## src/rtl/hazard_stall_ctrl.sv

```systemverilog
// hazard_stall_ctrl: ID-stage hazard/stall controller for the 5-stage MIPS core.
// Detects load-use, mult/div-busy and data-memory-wait hazards and drives the
// PC/IF-ID enables, the bubble/flush controls and the pipeline freeze.
// It also owns the mult/div latency counter and the memory-wait watchdog.
// Optional macro HAZARD_PERF_CNT_EN adds the StallCount performance counter.
module hazard_stall_ctrl #(
  parameter int unsigned MD_LATENCY  = 32,
  parameter int unsigned MEM_TIMEOUT = 255
) (
  input  logic       clk,
  input  logic       reset,
  input  logic [4:0] ID_rs,
  input  logic [4:0] ID_rt,
  input  logic       ID_UseRs,
  input  logic       ID_UseRt,
  input  logic       ID_MdStart,
  input  logic       ID_MdRead,
  input  logic [4:0] EX_write_reg,
  input  logic       EX_MemRead,
  input  logic       BranchTaken,
  input  logic       Jump,
  input  logic       MEM_MemAccess,
  input  logic       DMemReady,
  output logic       PCWrite,
  output logic       IFID_Write,
  output logic       IFID_Flush,
  output logic       IDEX_Flush,
  output logic       PipeFreeze,
  output logic       MdBusy,
  output logic       MemTimeout
`ifdef HAZARD_PERF_CNT_EN
  ,
  output logic [31:0] StallCount
`endif
);

  localparam logic [7:0]  LP_MD_LAT  = 8'(MD_LATENCY);
  localparam logic [15:0] LP_TIMEOUT = 16'(MEM_TIMEOUT);

  typedef enum logic {
    ST_RUN,
    ST_WAIT
  } state_t;

  state_t      r_state;
  state_t      w_state_nxt;
  logic [7:0]  r_md_cnt;
  logic [15:0] r_wait_cnt;
  logic [15:0] w_wait_inc;
  logic        r_timeout;
  logic        w_in_wait;
  logic        w_freeze;
  logic        w_lu;
  logic        w_md;
  logic        w_md_busy;
  logic        w_md_load;

  assign w_freeze  = MEM_MemAccess & ~DMemReady;
  assign w_lu      = EX_MemRead & (EX_write_reg != 5'd0) &
                     ((ID_UseRs & (EX_write_reg == ID_rs)) |
                      (ID_UseRt & (EX_write_reg == ID_rt)));
  assign w_md_busy = (r_md_cnt != '0);
  assign w_md      = w_md_busy & (ID_MdStart | ID_MdRead);
  // A mult/div only starts the unit when it actually leaves ID.
  assign w_md_load = ID_MdStart & ~w_freeze & ~w_lu & ~w_md;

  assign MdBusy     = w_md_busy;
  assign MemTimeout = r_timeout;

  // Prioritised pipeline controls: reset, freeze, stall, redirect, run.
  always_comb begin
    PCWrite    = 1'b1;
    IFID_Write = 1'b1;
    IFID_Flush = 1'b0;
    IDEX_Flush = 1'b0;
    PipeFreeze = 1'b0;
    if (reset) begin
      PCWrite    = 1'b0;
      IFID_Write = 1'b0;
      IFID_Flush = 1'b1;
      IDEX_Flush = 1'b1;
    end else if (w_freeze) begin
      PipeFreeze = 1'b1;
      PCWrite    = 1'b0;
      IFID_Write = 1'b0;
    end else if (w_lu | w_md) begin
      PCWrite    = 1'b0;
      IFID_Write = 1'b0;
      IDEX_Flush = 1'b1;
    end else if (BranchTaken | Jump) begin
      IFID_Flush = 1'b1;
    end
  end

  // Mult/div latency counter: load on issue, else count down to zero.
  always_ff @(posedge clk or posedge reset) begin
    if (reset) begin
      r_md_cnt <= '0;
    end else if (w_md_load) begin
      r_md_cnt <= LP_MD_LAT;
    end else if (w_md_busy) begin
      r_md_cnt <= r_md_cnt - 8'd1;
    end
  end

  // Memory-wait FSM state register.
  always_ff @(posedge clk or posedge reset) begin
    if (reset) begin
      r_state <= ST_RUN;
    end else begin
      r_state <= w_state_nxt;
    end
  end

  // Memory-wait FSM next state.
  always_comb begin
    w_state_nxt = r_state;
    case (r_state)
      ST_RUN:  if (w_freeze)  w_state_nxt = ST_WAIT;
      ST_WAIT: if (~w_freeze) w_state_nxt = ST_RUN;
      default: w_state_nxt = ST_RUN;
    endcase
  end

  // Memory-wait FSM outputs.
  always_comb begin
    w_in_wait = (r_state == ST_WAIT);
  end

  assign w_wait_inc = (r_wait_cnt == '1) ? r_wait_cnt : (r_wait_cnt + 16'd1);

  // Saturating wait counter, cleared whenever the FSM is in RUN.
  always_ff @(posedge clk or posedge reset) begin
    if (reset) begin
      r_wait_cnt <= '0;
    end else if (!w_in_wait) begin
      r_wait_cnt <= '0;
    end else begin
      r_wait_cnt <= w_wait_inc;
    end
  end

  // Sticky watchdog flag, set on the edge the wait count reaches the limit.
  always_ff @(posedge clk or posedge reset) begin
    if (reset) begin
      r_timeout <= 1'b0;
    end else if (w_in_wait && (w_wait_inc == LP_TIMEOUT)) begin
      r_timeout <= 1'b1;
    end
  end

`ifdef HAZARD_PERF_CNT_EN
  logic [31:0] r_stall_cnt;

  assign StallCount = r_stall_cnt;

  // Count every cycle the PC is held.
  always_ff @(posedge clk or posedge reset) begin
    if (reset) begin
      r_stall_cnt <= '0;
    end else if (!PCWrite) begin
      r_stall_cnt <= r_stall_cnt + 32'd1;
    end
  end
`endif

endmodule

```

## config.mk

```make
export PLATFORM = asap7
export DESIGN_NAME = hazard_stall_ctrl
export DESIGN_NICKNAME = d
export VERILOG_FILES = /design/src/rtl/hazard_stall_ctrl.sv
export SDC_FILE = /design/constraint.sdc
export NUM_CORES = 1
export LEC_CHECK = 0
export BUFFER_PORTS_ARGS = -buffer_cell BUFx4_ASAP7_75t_R
export CAP_MARGIN = 20
export CORE_UTILIZATION = 57
export CORNER = TC
export DETAILED_ROUTE_END_ITERATION = 6
export PLACE_DENSITY = 0.82
export RECOVER_POWER = 25
export SLEW_MARGIN = 20
export SYNTH_ARGS = -nofsm -noshare
export SYNTH_HDL_FRONTEND = slang
export SYNTH_SLANG_ARGS = --single-unit
```

## constraint.sdc

```tcl
# times in ps, capacitances in fF
create_clock -name clk -period 700 [get_ports clk]
set_clock_uncertainty 10 [all_clocks]
set_input_delay 35 -clock clk [delete_from_list [all_inputs] [get_ports clk]]
set_output_delay 35 -clock clk [all_outputs]
set_load 1 [all_outputs]
```

## asap7_excerpts/config.mk

```make
# Excerpt of asap7/config.mk
# The design's config.mk overrides what is set with ?=.
export DONT_USE_CELLS          = *x1p*_ASAP7* *xp*_ASAP7*
export DONT_USE_CELLS          += SDF* ICG*
export MIN_ROUTING_LAYER       ?= M2
export MIN_CLK_ROUTING_LAYER   ?= M4
export MAX_ROUTING_LAYER       ?= M7
```

## asap7_excerpts/tech.lef

```lef
# Excerpt of asap7/lef/asap7_tech_1x_201209.lef
LAYER M1
  TYPE ROUTING ;
  DIRECTION VERTICAL ;
  PITCH 0.036 ;
  WIDTH 0.018 ;
END M1
LAYER M2
  TYPE ROUTING ;
  DIRECTION HORIZONTAL ;
  WIDTH 0.018 ;
  PITCH 0.045 0.036 ;
END M2
LAYER M3
  TYPE ROUTING ;
  DIRECTION VERTICAL ;
  PITCH 0.036 ;
  WIDTH 0.018 ;
END M3
LAYER M4
  TYPE ROUTING ;
  DIRECTION HORIZONTAL ;
  PITCH 0.048 ;
  WIDTH 0.024 ;
END M4
LAYER M5
  TYPE ROUTING ;
  DIRECTION VERTICAL ;
  PITCH 0.048 ;
  WIDTH 0.024 ;
END M5
LAYER M6
  TYPE ROUTING ;
  DIRECTION HORIZONTAL ;
  PITCH 0.064 ;
  WIDTH 0.032 ;
END M6
LAYER M7
  TYPE ROUTING ;
  DIRECTION VERTICAL ;
  PITCH 0.064 ;
  WIDTH 0.032 ;
  TYPE ROUTING ;
  DIRECTION VERTICAL ;
END M7
# Excerpt of asap7/lef/asap7sc7p5t_28_R_1x_220121a.lef
SITE asap7sc7p5t
  CLASS CORE ;
  SIZE 0.054 BY 0.270 ;
END asap7sc7p5t
```

## asap7_excerpts/setRC.tcl

```tcl
# Excerpt of asap7/setRC.tcl
# kohm/um and fF/um, for estimates until the routed wires are extracted.
set_layer_rc -layer M2 -resistance 4.62311E-02 -capacitance 1.84542E-01
set_layer_rc -layer M3 -resistance 3.63251E-02 -capacitance 1.53955E-01
set_layer_rc -layer M4 -resistance 2.03083E-02 -capacitance 1.89434E-01
set_layer_rc -layer M5 -resistance 1.93005E-02 -capacitance 1.71593E-01
set_layer_rc -layer M6 -resistance 1.18619E-02 -capacitance 1.76146E-01
set_layer_rc -layer M7 -resistance 1.25311E-02 -capacitance 1.47030E-01
set_wire_rc -signal -resistance 3.23151E-02 -capacitance 1.73323E-01
set_wire_rc -clock -resistance 5.13971E-02 -capacitance 1.44549E-01
```

## asap7_excerpts/cells.lib

```liberty
/* Excerpt of the cell library that the flow read, with its values unchanged. Cells: for some kinds
   of gate, the type with the most total area after synthesis of run 1. Some cells of the worst
   setup path after layout of run 1 are included. Delay tables are given for some arcs of that path.
   Of an arc's conditions, only those that set its delay on the path are kept. All files have the
   units and conditions of the first. Everything else is left out. */
/* asap7/lib/NLDM/asap7sc7p5t_OA_RVT_TT_nldm_211120.lib.gz */
library (asap7sc7p5t_OA_RVT_TT_nldm_211120) {
  delay_model : table_lookup;
  capacitive_load_unit (1,ff);
  leakage_power_unit : "1pW";
  time_unit : "1ps";
  voltage_unit : "1V";
  input_threshold_pct_fall : 50;
  input_threshold_pct_rise : 50;
  nom_temperature : 25;
  nom_voltage : 0.7;
  output_threshold_pct_fall : 50;
  output_threshold_pct_rise : 50;
  slew_lower_threshold_pct_fall : 10;
  slew_lower_threshold_pct_rise : 10;
  slew_upper_threshold_pct_fall : 90;
  slew_upper_threshold_pct_rise : 90;
  operating_conditions (PVT_0P7V_25C) {
    process : 1;
    temperature : 25;
    voltage : 0.7;
  }
  lu_table_template (delay_template_7x7_x1) {
    variable_1 : input_net_transition;
    variable_2 : total_output_net_capacitance;
  }
  cell (OA21x2_ASAP7_75t_R) {
    area : 0.10206;
    leakage_power () {
      value : 177.822;
    }
    pin (Y) {
      direction : output;
      function : "(A1 * B) + (A2 * B)";
      max_capacitance : 92.16;
    }
    pin (A1) {
      direction : input;
      capacitance : 0.554684;
      rise_capacitance : 0.547145;
      fall_capacitance : 0.554684;
    }
    pin (A2) {
      direction : input;
      capacitance : 0.584891;
      rise_capacitance : 0.583924;
      fall_capacitance : 0.584891;
    }
    pin (B) {
      direction : input;
      capacitance : 0.572654;
      rise_capacitance : 0.572654;
      fall_capacitance : 0.565111;
    }
  }
  cell (OAI21x1_ASAP7_75t_R) {
    area : 0.11664;
    pin (Y) {
      direction : output;
      function : "(!A1 * !A2) + (!B)";
      max_capacitance : 46.08;
      timing () {
        related_pin : "B";
        timing_sense : negative_unate;
        timing_type : combinational;
        when : "(!A1 * A2)";
        cell_rise (delay_template_7x7_x1) {
          index_1 ("5, 10, 20, 40, 80, 160, 320");
          index_2 ("0.72, 1.44, 2.88, 5.76, 11.52, 23.04, 46.08");
          values ( \
            "5.88369, 7.38164, 10.3578, 16.1743, 27.6714, 50.6539, 96.2304", \
            "7.60253, 9.22537, 12.1412, 17.976, 29.5605, 52.441, 97.9558", \
            "10.0604, 12.2765, 15.8883, 21.7398, 33.3176, 56.1454, 101.611", \
            "13.3827, 16.5399, 21.5145, 29.0774, 40.9278, 63.4128, 109.339", \
            "17.9001, 22.2885, 29.1687, 39.7426, 55.1024, 79.0053, 123.973", \
            "23.9921, 30.0369, 39.4875, 54.3169, 75.889, 107.361, 154.853", \
            "32.6278, 40.5544, 53.4187, 73.6242, 103.975, 147.918, 211.22" \
          );
        }
      }
    }
    pin (A1) {
      direction : input;
      capacitance : 1.1124;
      rise_capacitance : 1.1124;
      fall_capacitance : 1.09705;
    }
    pin (A2) {
      direction : input;
      capacitance : 0.952497;
      rise_capacitance : 0.952497;
      fall_capacitance : 0.952422;
    }
    pin (B) {
      direction : input;
      capacitance : 1.25069;
      rise_capacitance : 1.24855;
      fall_capacitance : 1.25069;
    }
  }
}
/* asap7/lib/NLDM/asap7sc7p5t_SEQ_RVT_TT_nldm_220123.lib */
library (asap7sc7p5t_SEQ_RVT_TT_nldm_220123) {
  cell (DFFASRHQNx1_ASAP7_75t_R) {
    area : 0.37908;
    leakage_power () {
      value : 288.555;
    }
    pin (QN) {
      direction : output;
      function : "IQN";
      max_capacitance : 46.08;
    }
    pin (CLK) {
      direction : input;
      capacitance : 0.462899;
      rise_capacitance : 0.462899;
      fall_capacitance : 0.461096;
    }
    pin (D) {
      direction : input;
      capacitance : 0.561679;
      rise_capacitance : 0.561679;
      fall_capacitance : 0.558755;
    }
    pin (RESETN) {
      direction : input;
      capacitance : 0.73979;
      rise_capacitance : 0.73979;
      fall_capacitance : 0.737324;
    }
    pin (SETN) {
      direction : input;
      capacitance : 1.07945;
      rise_capacitance : 1.07724;
      fall_capacitance : 1.07945;
    }
    ff (IQN,IQNN) {
      clear : "!SETN";
      clocked_on : "CLK";
      next_state : "!D";
      preset : "!RESETN";
    }
  }
}
/* asap7/lib/NLDM/asap7sc7p5t_SIMPLE_RVT_TT_nldm_211120.lib.gz */
library (asap7sc7p5t_SIMPLE_RVT_TT_nldm_211120) {
  lu_table_template (delay_template_7x7_x1) {
    variable_1 : input_net_transition;
    variable_2 : total_output_net_capacitance;
  }
  cell (AND3x1_ASAP7_75t_R) {
    area : 0.08748;
    leakage_power () {
      value : 100.76;
    }
    pin (Y) {
      direction : output;
      function : "(A * B * C)";
      max_capacitance : 46.08;
      timing () {
        related_pin : "C";
        timing_sense : positive_unate;
        timing_type : combinational;
        cell_rise (delay_template_7x7_x1) {
          index_1 ("5, 10, 20, 40, 80, 160, 320");
          index_2 ("0.72, 1.44, 2.88, 5.76, 11.52, 23.04, 46.08");
          values ( \
            "23.3016, 27.0503, 33.5195, 45.324, 68.1895, 113.614, 204.341", \
            "24.2844, 28.0267, 34.4878, 46.3021, 69.1707, 114.61, 205.326", \
            "26.0358, 29.7683, 36.2138, 48.0218, 70.8849, 116.319, 207.043", \
            "28.9377, 32.7618, 39.3041, 51.1692, 74.0579, 119.489, 210.214", \
            "33.3822, 37.2865, 43.9505, 56.0574, 79.0223, 124.483, 215.224", \
            "39.6781, 43.7865, 50.6245, 62.7533, 85.8418, 131.498, 222.377", \
            "48.1156, 52.6303, 59.9047, 72.4038, 95.6326, 141.312, 232.267" \
          );
        }
      }
    }
    pin (A) {
      direction : input;
      capacitance : 0.589755;
      rise_capacitance : 0.589102;
      fall_capacitance : 0.589755;
    }
    pin (B) {
      direction : input;
      capacitance : 0.553015;
      rise_capacitance : 0.553015;
      fall_capacitance : 0.541101;
    }
    pin (C) {
      direction : input;
      capacitance : 0.55229;
      rise_capacitance : 0.55229;
      fall_capacitance : 0.539277;
    }
  }
  cell (NAND2x1_ASAP7_75t_R) {
    area : 0.08748;
    leakage_power () {
      value : 91.2355;
    }
    pin (Y) {
      direction : output;
      function : "(!A) + (!B)";
      max_capacitance : 46.08;
      timing () {
        related_pin : "B";
        timing_sense : negative_unate;
        timing_type : combinational;
        cell_fall (delay_template_7x7_x1) {
          index_1 ("5, 10, 20, 40, 80, 160, 320");
          index_2 ("0.72, 1.44, 2.88, 5.76, 11.52, 23.04, 46.08");
          values ( \
            "6.5223, 8.65977, 12.8212, 21.0656, 37.5115, 70.413, 136.198", \
            "8.14373, 10.2745, 14.4145, 22.6994, 39.1016, 72.107, 137.834", \
            "10.2158, 13.1088, 17.7457, 25.9856, 42.3784, 75.3163, 141.036", \
            "12.9037, 16.8992, 23.1671, 32.7547, 49.335, 82.1571, 147.899", \
            "15.9811, 21.3879, 30.0204, 43.0511, 62.8081, 95.4389, 161.352", \
            "19.2702, 26.6206, 38.4652, 56.308, 82.4591, 122.475, 188.335", \
            "21.6028, 31.7518, 47.6553, 72.2157, 108.6, 161.703, 241.635" \
          );
        }
      }
    }
    pin (A) {
      direction : input;
      capacitance : 0.990183;
      rise_capacitance : 0.990183;
      fall_capacitance : 0.953971;
    }
    pin (B) {
      direction : input;
      capacitance : 0.990331;
      rise_capacitance : 0.988843;
      fall_capacitance : 0.990331;
    }
  }
  cell (XNOR2x2_ASAP7_75t_R) {
    area : 0.16038;
    leakage_power () {
      value : 236.537;
    }
    pin (Y) {
      direction : output;
      function : "(A * B) + (!A * !B)";
      max_capacitance : 92.16;
    }
    pin (A) {
      direction : input;
      capacitance : 0.972655;
      rise_capacitance : 0.968393;
      fall_capacitance : 0.972655;
    }
    pin (B) {
      direction : input;
      capacitance : 0.940348;
      rise_capacitance : 0.940348;
      fall_capacitance : 0.83577;
    }
  }
}
```

* Yosys cells after proc, flatten, opt, wreduce, memory -nomap -nowiden
Cells that the tools add are included.
Word-level totals: bits in registers 26, input bits 26, output and inout port bits 7, logic and storage cells 47
Cells by class: $add $sub $neg 2, eq/ne operators 4, multiplexer cells 16, bitwise logic cells 17, reductions and logical operators 4
Operator list (number):
- 16-bit two-way mux | 2
- 16-bit by 1-bit adder with 16-bit output, second input constant | 1
- 16-bit equality test, second input constant | 1
- 16-bit by 8-bit equality test with 1-bit output, second input constant | 1
- 8-bit two-way mux | 2
- 1-bit two-way mux | 12
- 5-bit equality test | 2
- 1-bit bitwise AND | 9
- 8-bit nonzero test | 1
- 8-bit by 1-bit subtractor with 8-bit output, second input constant | 1
- 5-bit nonzero test | 1
- 1-bit NOT | 4
- 1-bit bitwise OR | 4
- 2-bit nonzero test | 1
- 1-bit logical AND | 1

* Logic depth before layout (Yosys ltp)
Gate-level depths: netlist of run 1.
depth in word-level cells 8, gate-level depth with buffers 8, gate-level depth less buffers 6

* Worst setup path after synthesis of run 1
OpenSTA, ideal clock, no wires.
path type reg2reg, start register r_wait_cnt[0], end register r_timeout (netlist: MemTimeout), library setup time 23.2 ps, arrival time 296.6 ps, path slack 370.2 ps, cell stages (with the launch flop) 8, period minus slack after synthesis 329.8 ps, cell sequence DFFASRHQNx1 > OR5x1 > BUFx6f > OR4x2 > AO21x1 > OA21x2 > OR5x1 > OAI21x1
On the way: word-level cells in the longest chain between the ends 4
RTL lines:
- from (decl) | line 48 | logic [15:0] r_wait_cnt;
- from (signal assigned) | line 139 | r_wait_cnt <= w_wait_inc;
- 16-bit by 1-bit adder with 16-bit output or 16-bit equality test (tied branches) | line 130 | assign w_wait_inc = (r_wait_cnt == '1) ? r_wait_cnt : (r_wait_cnt + 16'd1);
- 16-bit two-way mux (*) | line 130
- 16-bit by 8-bit equality test with 1-bit output (*) | line 147 | end else if (w_in_wait && (w_wait_inc == LP_TIMEOUT)) begin
- 1-bit logical AND (*) | line 147
- to (signal assigned) | line 146 | r_timeout <= 1'b0;
- to (signal assigned) | line 148 | r_timeout <= 1'b1;
- to (decl) | line 50 | logic r_timeout;
Mark *: on every way between the ends. The rest lies on a longest branch, timed or not. A chain may end at the register's enable or synchronous reset.

* Worst setup path in the final report of run 1
start register r_md_cnt[1], end output port IFID_Write
On the way: word-level cells in the longest chain between the ends 6
RTL lines:
- from (decl) | line 47 | logic [7:0] r_md_cnt;
- from (signal assigned) | line 102 | r_md_cnt <= r_md_cnt - 8'd1;
- 8-bit nonzero test | line 62 | assign w_md_busy = (r_md_cnt != '0);
- 1-bit bitwise AND | line 63 | assign w_md = w_md_busy & (ID_MdStart | ID_MdRead);
- 1-bit bitwise OR | line 86 | end else if (w_lu | w_md) begin
- 1-bit two-way mux | line 86
- 1-bit two-way mux | line 82 | end else if (w_freeze) begin
- 1-bit two-way mux | line 77 | if (reset) begin
- to (decl) | line 25 | output logic IFID_Write,
Every way passes these cells.

* Use of the excerpt's cells after synthesis of run 1
Instances and area:
- DFFASRHQNx1 | number 26, total area 9.856 um2
- XNOR2x2 | number 12, total area 1.925 um2
- OA21x2 | number 12, total area 1.225 um2
- AND3x1 | number 10, total area 0.875 um2
- NAND2x1 | number 10, total area 0.875 um2
- OAI21x1 | number 6, total area 0.700 um2
- types not in the excerpt (26) | number 84, total area 8.281 um2
- all cells | number 160, total area 23.736 um2

* Worst setup path after layout of run 1, arc by arc
Loads are pin plus wire capacitance. Wire resistance can move a delay away from a plain table lookup.
Launch: path type reg2out, clock arrival at the launching flip-flop 51.9 ps
Arcs:
- DFFASRHQNx1 | timing arc CLK -> QN, edge in and out rise -> rise, input wire delay 0.0 ps, slew at the input 45.9 ps, fanout 5, output load 3.52 fF, cell delay 79.8 ps, arrival at the output 131.7 ps
- AND5x1 | timing arc B -> Y, edge in and out rise -> rise, input wire delay 0.3 ps, slew at the input 45.7 ps, fanout 6, output load 4.17 fF, cell delay 59.3 ps, arrival at the output 191.3 ps
- AND3x1 | timing arc C -> Y, edge in and out rise -> rise, input wire delay 0.5 ps, slew at the input 46.9 ps, fanout 2, output load 2.24 fF, cell delay 37.1 ps, arrival at the output 228.9 ps
- NAND2x1 | timing arc B -> Y, edge in and out rise -> fall, input wire delay 0.2 ps, slew at the input 26.8 ps, fanout 4, output load 3.35 fF, cell delay 20.9 ps, arrival at the output 250.0 ps
- OAI21x1 | timing arc B -> Y, edge in and out fall -> rise, input wire delay 0.3 ps, slew at the input 29.0 ps, fanout 1, output load 0.83 fF, cell delay 11.9 ps, arrival at the output 262.2 ps
- OA21x2 | timing arc B -> Y, edge in and out rise -> rise, input wire delay 0.1 ps, slew at the input 15.4 ps, fanout 3, output load 2.37 fF, cell delay 26.5 ps, arrival at the output 288.8 ps
- AND3x1 | timing arc C -> Y, edge in and out rise -> rise, input wire delay 0.2 ps, slew at the input 16.3 ps, fanout 2, output load 1.43 fF, cell delay 29.0 ps, arrival at the output 318.0 ps
- BUFx4 | timing arc A -> Y, edge in and out rise -> rise, input wire delay 0.2 ps, slew at the input 19.6 ps, fanout 1, output load 1.46 fF, cell delay 26.9 ps, arrival at the output 345.1 ps
At the end point: arrival time 345.2 ps, data required time 655.0 ps, path slack 309.8 ps

==> metrics.txt, run 1 <==
Final Hold Fails=0; via/cell ratio=6.406; most frequent cells in the layout=BUFx4 (32), DFFASRHQNx1 (26), TIEHIx1 (26); most used cell along the critical path=AND3x1; Ports=33; Syn Area/Cell=0.1484 um^2; Synth async-reset ratio=100.0%; post-route ant nets=0; period utilization=55.75%; Synth Flop Type=DFFASRHQNx1; Slew HR=70.05%; Final Wtd Congestion=0.5366; DIE HEIGHT=8.453 um; post-synth cell types=32; Clock Sinks=26; max-slew violations=0; DR WL M3=221 um; setup violators final=0; M4 Wirelength=43 um; number of global-route vias before repair=1668; RSZ-0062 raised after global routing=no; CTS H-tree lvls=1; VDD IR-drop max=1052 uV; register area share after synthesis=41.52%; pwr dens=3189 mW/mm^2; Worst Path Class, Setup=flop to output pin; M2 wire length=136 um; CP max FO=6; initial cell density of the core=59.48%; WP data required=655 ps; Clock Tree Buf Depth=2; Worst Setup Start Kind=flop; post-layout min period=390.2 ps; die area=71.45 um^2; Mapped Cells=160; outcome=complete, no violations; footprint of the multi-input gates=12.42 um^2; area delta synth->final=23.83%; CTS tree=done; Tot GR Track Use=7.641%; register area=9.856 um^2; Final nets=247; Layout Cells excl Fill=266; Worst EP arrival=345 ps; Detailed Route Iter0 Violations=7; GRT overflow=0; postcts setup bufs=0; DRT Pass-1 Iters=2; DRT Wirelength=419 um; register bit count reported by yosys=26; Core Area=39.91 um^2; worst min-delay path class=primary input to flop; worst skew pair latency=52 ps; CTS Buf Count=3; row cnt=23; clock root buffer=BUFx2; most common cell after layout, fill and taps aside=BUFx4; Worst-Margin Slew=95.83 ps; largest net degree at the start of global routing=30; via count=1704; max incr delay on CP=80 ps; first-pass GRT wire length=686 um; Worst setup EP type=output pin; fill count=196; DP Cell Count=258; Syn Std Cell Area=23.74 um^2; P_leak=0.02093 uW; port bufs=32; worst-path cell chain=AND5x1, AND3x1, NAND2x1, OAI21x1, OA21x2, AND3x1, BUFx4; max_cap viols=0; fraction of layout cells with a size suffix above 1=35.45%; Die W=8.453 um; Worst-path clk slew=46 ps; Final TNS setup=0 ps; Crit-path slowest cell=DFFASRHQNx1; synth warn=1; WL per Instance=1.575 um; Highest Clock Rate=2562 MHz; DP HPWL=335.2 um; DRC Markers=0; Ant. Diodes=0
==> where the power goes <==
group | internal [uW] | switching (uW) | total [uW]
combinational | 19.9 | 11.2 | 31.0
sequential | 37.5 | 6.62 | 44.1
clock | 5.09 | 13.5 | 18.6
total | 62.4 | 31.3 | 93.7
==> area by class of cell <==
type	instances	share of cell area (%)
clock buffer	3	0.7440
clock inverter	1	0.2480
inverter	18	2.679
multi-input combinational	110	42.26
sequential	26	33.53
tap	46	4.563
tie	26	3.869
timing repair buffer	36	12.10
==> path summary, 6_finish.rpt <==
path,start,endpoint,slack [ps],cells past startpoint
worst max register to register,r_wait_cnt[0],MemTimeout,332,6
worst min-delay path,MEM_MemAccess,r_state,8,3
min in group asynchronous,reset,r_md_cnt[6],13,4
max in group asynchronous,reset,r_wait_cnt[9],596,5
worst min register to register,MemTimeout,MemTimeout,45,1
worst max-delay path,r_md_cnt[1],IFID_Write,310,7
==> kinds of logic (layout without fill, tap and decap cells) <==
| kind of cell | after synthesis | in the layout | share of synthesized area (%) |
|---|---|---|---|
| other | 1 | 26 | 0.1843 |
| and+or+nand+nor | 60 | 60 | 24.57 |
| AOI/OAI and AO/OA | 36 | 36 | 18.30 |
| xor gates and xnor gates | 14 | 14 | 9.459 |
| DFF | 26 | 26 | 41.52 |
| buffers and inverters | 23 | 58 | 5.958 |
==> stage by stage <==
step                cell area (um^2)  power [uW]  hold WS, ps  setup WS (ps)  utilization [%]
floorplan                      24.83       68.15        41.58          370.2                -
global placement               28.81       75.03        46.09          344.2            72.20
detailed placement             28.81       75.92        46.29          338.2            72.20
CTS                            29.10       93.72        6.662          307.6            72.93
global route                   29.39       96.90        8.191          297.0            73.66
finish                         29.39       93.74        8.347          309.8            73.66
==> per-layer routing <==
metal  share of wire [%]  up-vias  global-route usage, %
M1                     -      658                      -
M2                    32      937                  14.52
M3                    53       90                  16.40
M4                    10       19                  3.782
M5                   4.3        0                  2.710
M6                     0        0                      0
M7                     0        -                      0
==> cells in the mapped netlist (2+ instances only) <==
master	instances	area, um^2
AND2x2	4	0.3499
XOR2x2	2	0.3208
AOI22x1	2	0.2916
OR4x2	2	0.2333
AOI21x1	6	0.6998
NOR2x1	7	0.6124
OR4x1	5	0.5103
OR2x4	2	0.2333
AND3x1	10	0.8748
OR3x1	7	0.6124
BUFx6f	3	0.4374
XNOR2x2	12	1.925
NAND2x1	10	0.8748
AO21x1	4	0.3499
DFFASRHQNx1	26	9.856
OR5x1	3	0.3499
OAI21x1	6	0.6998
AND5x1	4	0.4666
OA21x2	12	1.225
OA222x2	2	0.3499
AND4x1	3	0.3062
INVx1	18	0.7873
==> worst max-delay path: cells and delay by family, from the launching register on <==
family	cells	cell delay, ps
AO/OA/AOI/OAI	2	38
buffers and inverters	1	27
flip-flops	1	80
AND/OR/NAND/NOR	4	146
==> timing repair <==
| action | 4_1_cts | 5_1_grt |
|---|---|---|
| hold endpoints to repair | 0 | 1 |
| hold buffers | 0 | 2 |
| resized for setup | 0 | 0 |
==> state kept, by name (all words and copies together) (netlist names) <==
name        count
MemTimeout      1
r_md_cnt        8
r_state         1
r_wait_cnt     16
(Power assumes the default switching activity.)
==> run 2, diff against run 1 <==
CORE_UTILIZATION = 51   (was 57)
PLACE_DENSITY = 0.78   (was 0.82)
clock period = 320 ps   (was 700 ps; I/O delays follow)
==> run 2 against run 1 <==
  * The run now ends with negative setup slack unresolved
  * Die area rose by 8.9%
  * Register-to-register slack got worse by 320 ps
  * Sequential share of layout area fell by 2.9 points
  * Via count rose by 8.2%
  * Clock power rose by 120%
  * Critical endpoint is now IDEX_Flush
==> metrics.txt, run 2 (synthesis gave the netlist of run 1 again) <==
outcome=finished, violations left; failing checks=negative setup slack; number of global-route vias before repair=1823; period utilization=103.7%; initial cell density of the core=54.27%; Final TNS setup=-30.70 ps; GRT overflow=0; sw power=72.61 uW; first-pass GRT wire length=781 um; P_leak=0.02663 uW; post-layout util=73.50%; Critical path origin=r_md_cnt[3]; Final nets=275; setup violators final=4; Worst-Margin Slew=101.0 ps; DRT Wirelength=469 um; largest registers=r_wait_cnt: 16 flops, r_md_cnt: 8 flops; Final Wtd Congestion=0.5295; Slew HR=68.44%; Comb pwr share=40.2%; DR WL M3=253 um; M4 Wirelength=34 um; Flop pwr share=41.8%; fraction of layout cells with a size suffix above 1=43.15%; reg2reg start=r_wait_cnt[3]; DRC Markers=0; internal power=149.9 uW; Worst setup EP type=output pin; Clock Tree Buf Depth=2; Largest Register=r_wait_cnt; Core Area=43.74 um^2; Ant. Diodes=0; Highest Clock Rate=3014 MHz; DIE HEIGHT=8.822 um; worst skew pair latency=51 ps; max_cap viols=0; port bufs=32; worst min-delay path class=primary input to flop; DP HPWL=380.7 um; most frequent cells in the layout=BUFx3 (29), BUFx4 (28), DFFASRHQNx1 (26), TIEHIx1 (26), INVx1 (18); post-route ant nets=0; Worst EP arrival=306 ps; WP data required=294 ps; CP max FO=3; Tot Pwr=222.5 uW; row cnt=24; fill count=221; max-slew violations=0; Die W=8.822 um; RSZ-0062 raised after global routing=yes; pwr dens=6921 mW/mm^2; Ports=33; Worst Path Class, Setup=flop to output pin; clock root buffer=BUFx2; DRT Pass-1 Iters=3; area delta synth->final=35.44%; Detailed Route Iter0 Violations=18; die area=77.83 um^2; M2 wire length=148 um; number of flip-flops in the largest register=16; VDD IR-drop max=1995 uV; Final Hold Fails=0; largest net degree at the start of global routing=27; Worst Setup Start Kind=flop; clock share of power=18.0%; via/cell ratio=6.230; post-layout min period=331.8 ps; Worst-path clk slew=45 ps; hold_ws=15.28 ps; most common cell after layout, fill and taps aside=BUFx3; CTS Buf Count=3; Sw Share=32.63%; Final WS setup=-11.75 ps; Clock Sinks=26; HP Start=DMemReady; WL per Instance=1.584 um; Tot GR Track Use=7.763%; CTS tree=done; via count=1844; CTS H-tree lvls=1
run 2: changes by cell type in the layout (fill, tap and decap cells not counted):
cell / before / now
AND3x1: 10 / 9
AND3x4: 0 / 1
BUFx2: 7 / 6
BUFx3: 0 / 29
BUFx4: 32 / 28
BUFx4f: 0 / 2
BUFx6f: 0 / 2
run 2: path summary, 6_finish.rpt:
| kind | end | slack, ps | cells after the start |
|---|---|---|---|
| min in group asynchronous | r_state | 16 | 4 |
| hold / removal | r_state | 15 | 5 |
| hold reg to reg | MemTimeout | 49 | 1 |
| setup reg to reg | MemTimeout | 10 | 6 |
| setup / recovery | IDEX_Flush | -12 | 8 |
| max in group asynchronous | r_md_cnt[5] | 249 | 4 |
run 2: through the flow:
stage / instance area, um^2 / std cells / setup slack (ps)
floorplan: 24.83 / 185 / -9.847
global route: 32.15 / 296 / -22.78
detailed placement: 30.71 / 281 / 15.63
finish: 32.15 / 296 / -11.75
global placement: 30.71 / 281 / 20.58
CTS: 31.80 / 292 / -13.18
run 2: final cells by class:
type,instances,area (um^2),area share [%]
clock buffers,3,0.2187,0.6803
clock inverters,1,0.07290,0.2268
inverters,18,0.7873,2.449
multi-input cells,110,12.54,39.00
flip-flops and latches,26,9.856,30.66
well taps,48,1.400,4.354
tie cells,26,1.137,3.537
repair buffers,64,6.138,19.09
run 2: power by group through the flow:
| stage | Clock, uW | Combinational [uW] | Sequential, uW |
|---|---|---|---|
| finish | 40.1 | 89.4 | 93.0 |
| global route | 43.5 | 93.1 | 93.8 |
| CTS | 41.4 | 81.8 | 93.5 |
| detailed placement | 0 | 74.0 | 97.3 |
| global placement | 0 | 73.0 | 96.3 |
| floorplan | 0 | 52.6 | 96.5 |
run 2: routing by layer:
| metal | part of all wire (%) | vias up | global-route usage [%] |
|---|---|---|---|
| M1 | - | 714 | - |
| M2 | 32 | 998 | 15.25 |
| M3 | 54 | 106 | 16.76 |
| M4 | 7.2 | 26 | 2.129 |
| M5 | 6.8 | 0 | 3.508 |
| M6 | 0 | 0 | 0 |
| M7 | 0 | - | 0 |
run 2: critical path, cell delays in order, from the launching register on:
cell and delay, ps:
DFFASRHQNx1 73, AND5x1 45, AND3x1 32, NAND2x1 16, OAI21x1 11, OA21x2 27, BUFx3 19, OAI21x1 10
BUFx4f 21
run 2: what timing repair did:
item                       CTS  global route
setup endpoints to repair    4             4
setup buffers                4             4
hold endpoints to repair    16             0
resized for setup            7             0
pin swaps                    2             0
hold buffers                 3             0
==> run 3, diff against run 2 <==
CORE_UTILIZATION = 57   (was 51)
PLACE_DENSITY = 0.82   (was 0.78)
RECOVER_POWER = not set   (was 25)
clock period = 415 ps   (was 320 ps; I/O delays follow)
==> run 3 against run 2 <==
  * The flow now finishes without violations
  * Hold slack worse by 4.4 ps
  * Via count is 6.3% lower
  * First-iteration DRC count is 17% lower
  * Count of clock-buffer cells in the layout stayed put
  * Total power is 29% lower
  * Routed wire length is 9.6% lower
  * Final area is 7.8% lower
  * Sequential share of layout area is 2.6 points higher
  * Combinational power is 41% lower
  * Setup slack better by 48 ps
  * Critical path depth is 1 lower
==> metrics.txt, run 3 (synthesis gave the netlist of run 1 again) <==
Core Area=39.91 um^2; post-layout util=74.31%; postcts setup bufs=0; largest net degree at the start of global routing=19; pwr dens=5350 mW/mm^2; most common cell after layout, fill and taps aside=BUFx4; number of global-route vias before repair=1696; M2 wire length=141 um; number of flip-flops in the largest register=16; Worst Path Class, Setup=flop to output pin; DRT Pass-1 Iters=2; max_cap viols=0; WL per Instance=1.576 um; P_leak=0.02147 uW; Slew HR=69.10%; initial cell density of the core=59.48%; Clock Sinks=26; CTS Buf Count=3; DR WL M3=223 um; via/cell ratio=6.420; max-slew violations=0; Clock Tree Buf Depth=2; register area=9.856 um^2; Layout Cells excl Fill=269; most frequent cells in the layout=BUFx4 (32), DFFASRHQNx1 (26), TIEHIx1 (26); DP Cell Count=261; CTS H-tree lvls=1; DR top layer=M5; Worst-Margin Slew=98.90 ps; period utilization=91.35%; Ports=33; Final nets=250; M4 Wirelength=47 um; Worst EP arrival=348 ps; post-route ant nets=0; DIE HEIGHT=8.453 um; Highest Clock Rate=2638 MHz; CP max FO=6; RSZ-0062 raised after global routing=no; CTS tree=done; Worst-path clk slew=46 ps; post-layout min period=379.1 ps; fill count=192; worst-path cell chain=AND5x1, AND3x1, NAND2x1, OAI21x1, OA21x2, AND3x1, BUFx4; hold-fix buffers at CTS=4; DP HPWL=348.9 um; die area=71.45 um^2; WP data required=384 ps; most used cell along the critical path=AND3x1; clock root buffer=BUFx2; largest registers=r_wait_cnt: 16 flops, r_md_cnt: 8 flops; Detailed Route Iter0 Violations=15; area delta synth->final=24.94%; outcome=complete, no violations; Final Hold Fails=0; GRT overflow=0; Worst Setup Start Kind=flop; row cnt=23; Crit-path slowest cell=DFFASRHQNx1; via count=1727; Ant. Diodes=0; first-pass GRT wire length=725 um; Worst setup EP type=output pin; port bufs=32; setup violators final=0; Reg2Reg Setup Slack=60 ps; worst min-delay path class=primary input to flop; DRC Markers=0; count of cells resized by post-cts repair=0; max incr delay on CP=80 ps; Final TNS setup=0 ps; Tot GR Track Use=7.996%; VDD IR-drop max=1735 uV; worst skew pair latency=52 ps; Die W=8.453 um; Final Wtd Congestion=0.5523; footprint of the multi-input gates=12.42 um^2; Largest Register=r_wait_cnt; fraction of layout cells with a size suffix above 1=36.32%; DRT Wirelength=424 um
-- run 3: cell types whose count changed in the layout (fill, tap and decap cells not counted), sizes merged --
cell,change
BUF,-25
-- run 3: worst max-delay path, delay by kind of cell (launching register included) --
kind / cells / cell delay (ps)
flops: 1 / 80
simple gates: 4 / 148
compound gates: 2 / 39
buf+inv: 1 / 28
-- run 3: power breakdown --
group,internal (uW),switching [uW]
clock,8.58,22.6
sequential,63.2,11.2
combinational,33.7,19.4
-- run 3: area by class of cell --
class	count	share of cell area [%]
tie cells	26	3.835
clock inverters	1	0.2458
clock buffers	3	0.7375
inverters	18	2.655
flip-flops and latches	26	33.24
well taps	46	4.523
repair buffers	39	12.88
multi-input cells	110	41.89
-- run 3: layer usage --
layer / vias to the layer above / global-route usage, %
M5: 0 / 1.953
M3: 112 / 16.77
M1: 664 / -
M4: 18 / 3.601
M2: 933 / 16.73
M7: - / 0
M6: 0 / 0
-- run 3: final timing paths --
kind                                     from              to  cells past startpoint
worst max register to register  r_wait_cnt[0]      MemTimeout                      6
max in group asynchronous               reset  r_wait_cnt[15]                      5
worst min register to register     MemTimeout      MemTimeout                      1
worst max-delay path              r_md_cnt[1]      IFID_Write                      7
min in group asynchronous               reset     r_md_cnt[7]                      4
worst min-delay path                DMemReady         r_state                      5
-- run 3: per-stage QoR --
stage	power (uW)	setup slack (ps)	hold WS [ps]	cell area, um^2
after floorplan	114.9	85.15	27.33	24.83
after global placement	126.9	70.96	43.09	29.07
after detailed placement	128.4	66.50	43.51	29.07
after CTS	158.7	36.83	10.95	29.66
after global routing	164.0	24.86	12.83	29.66
final	158.7	35.89	10.91	29.66
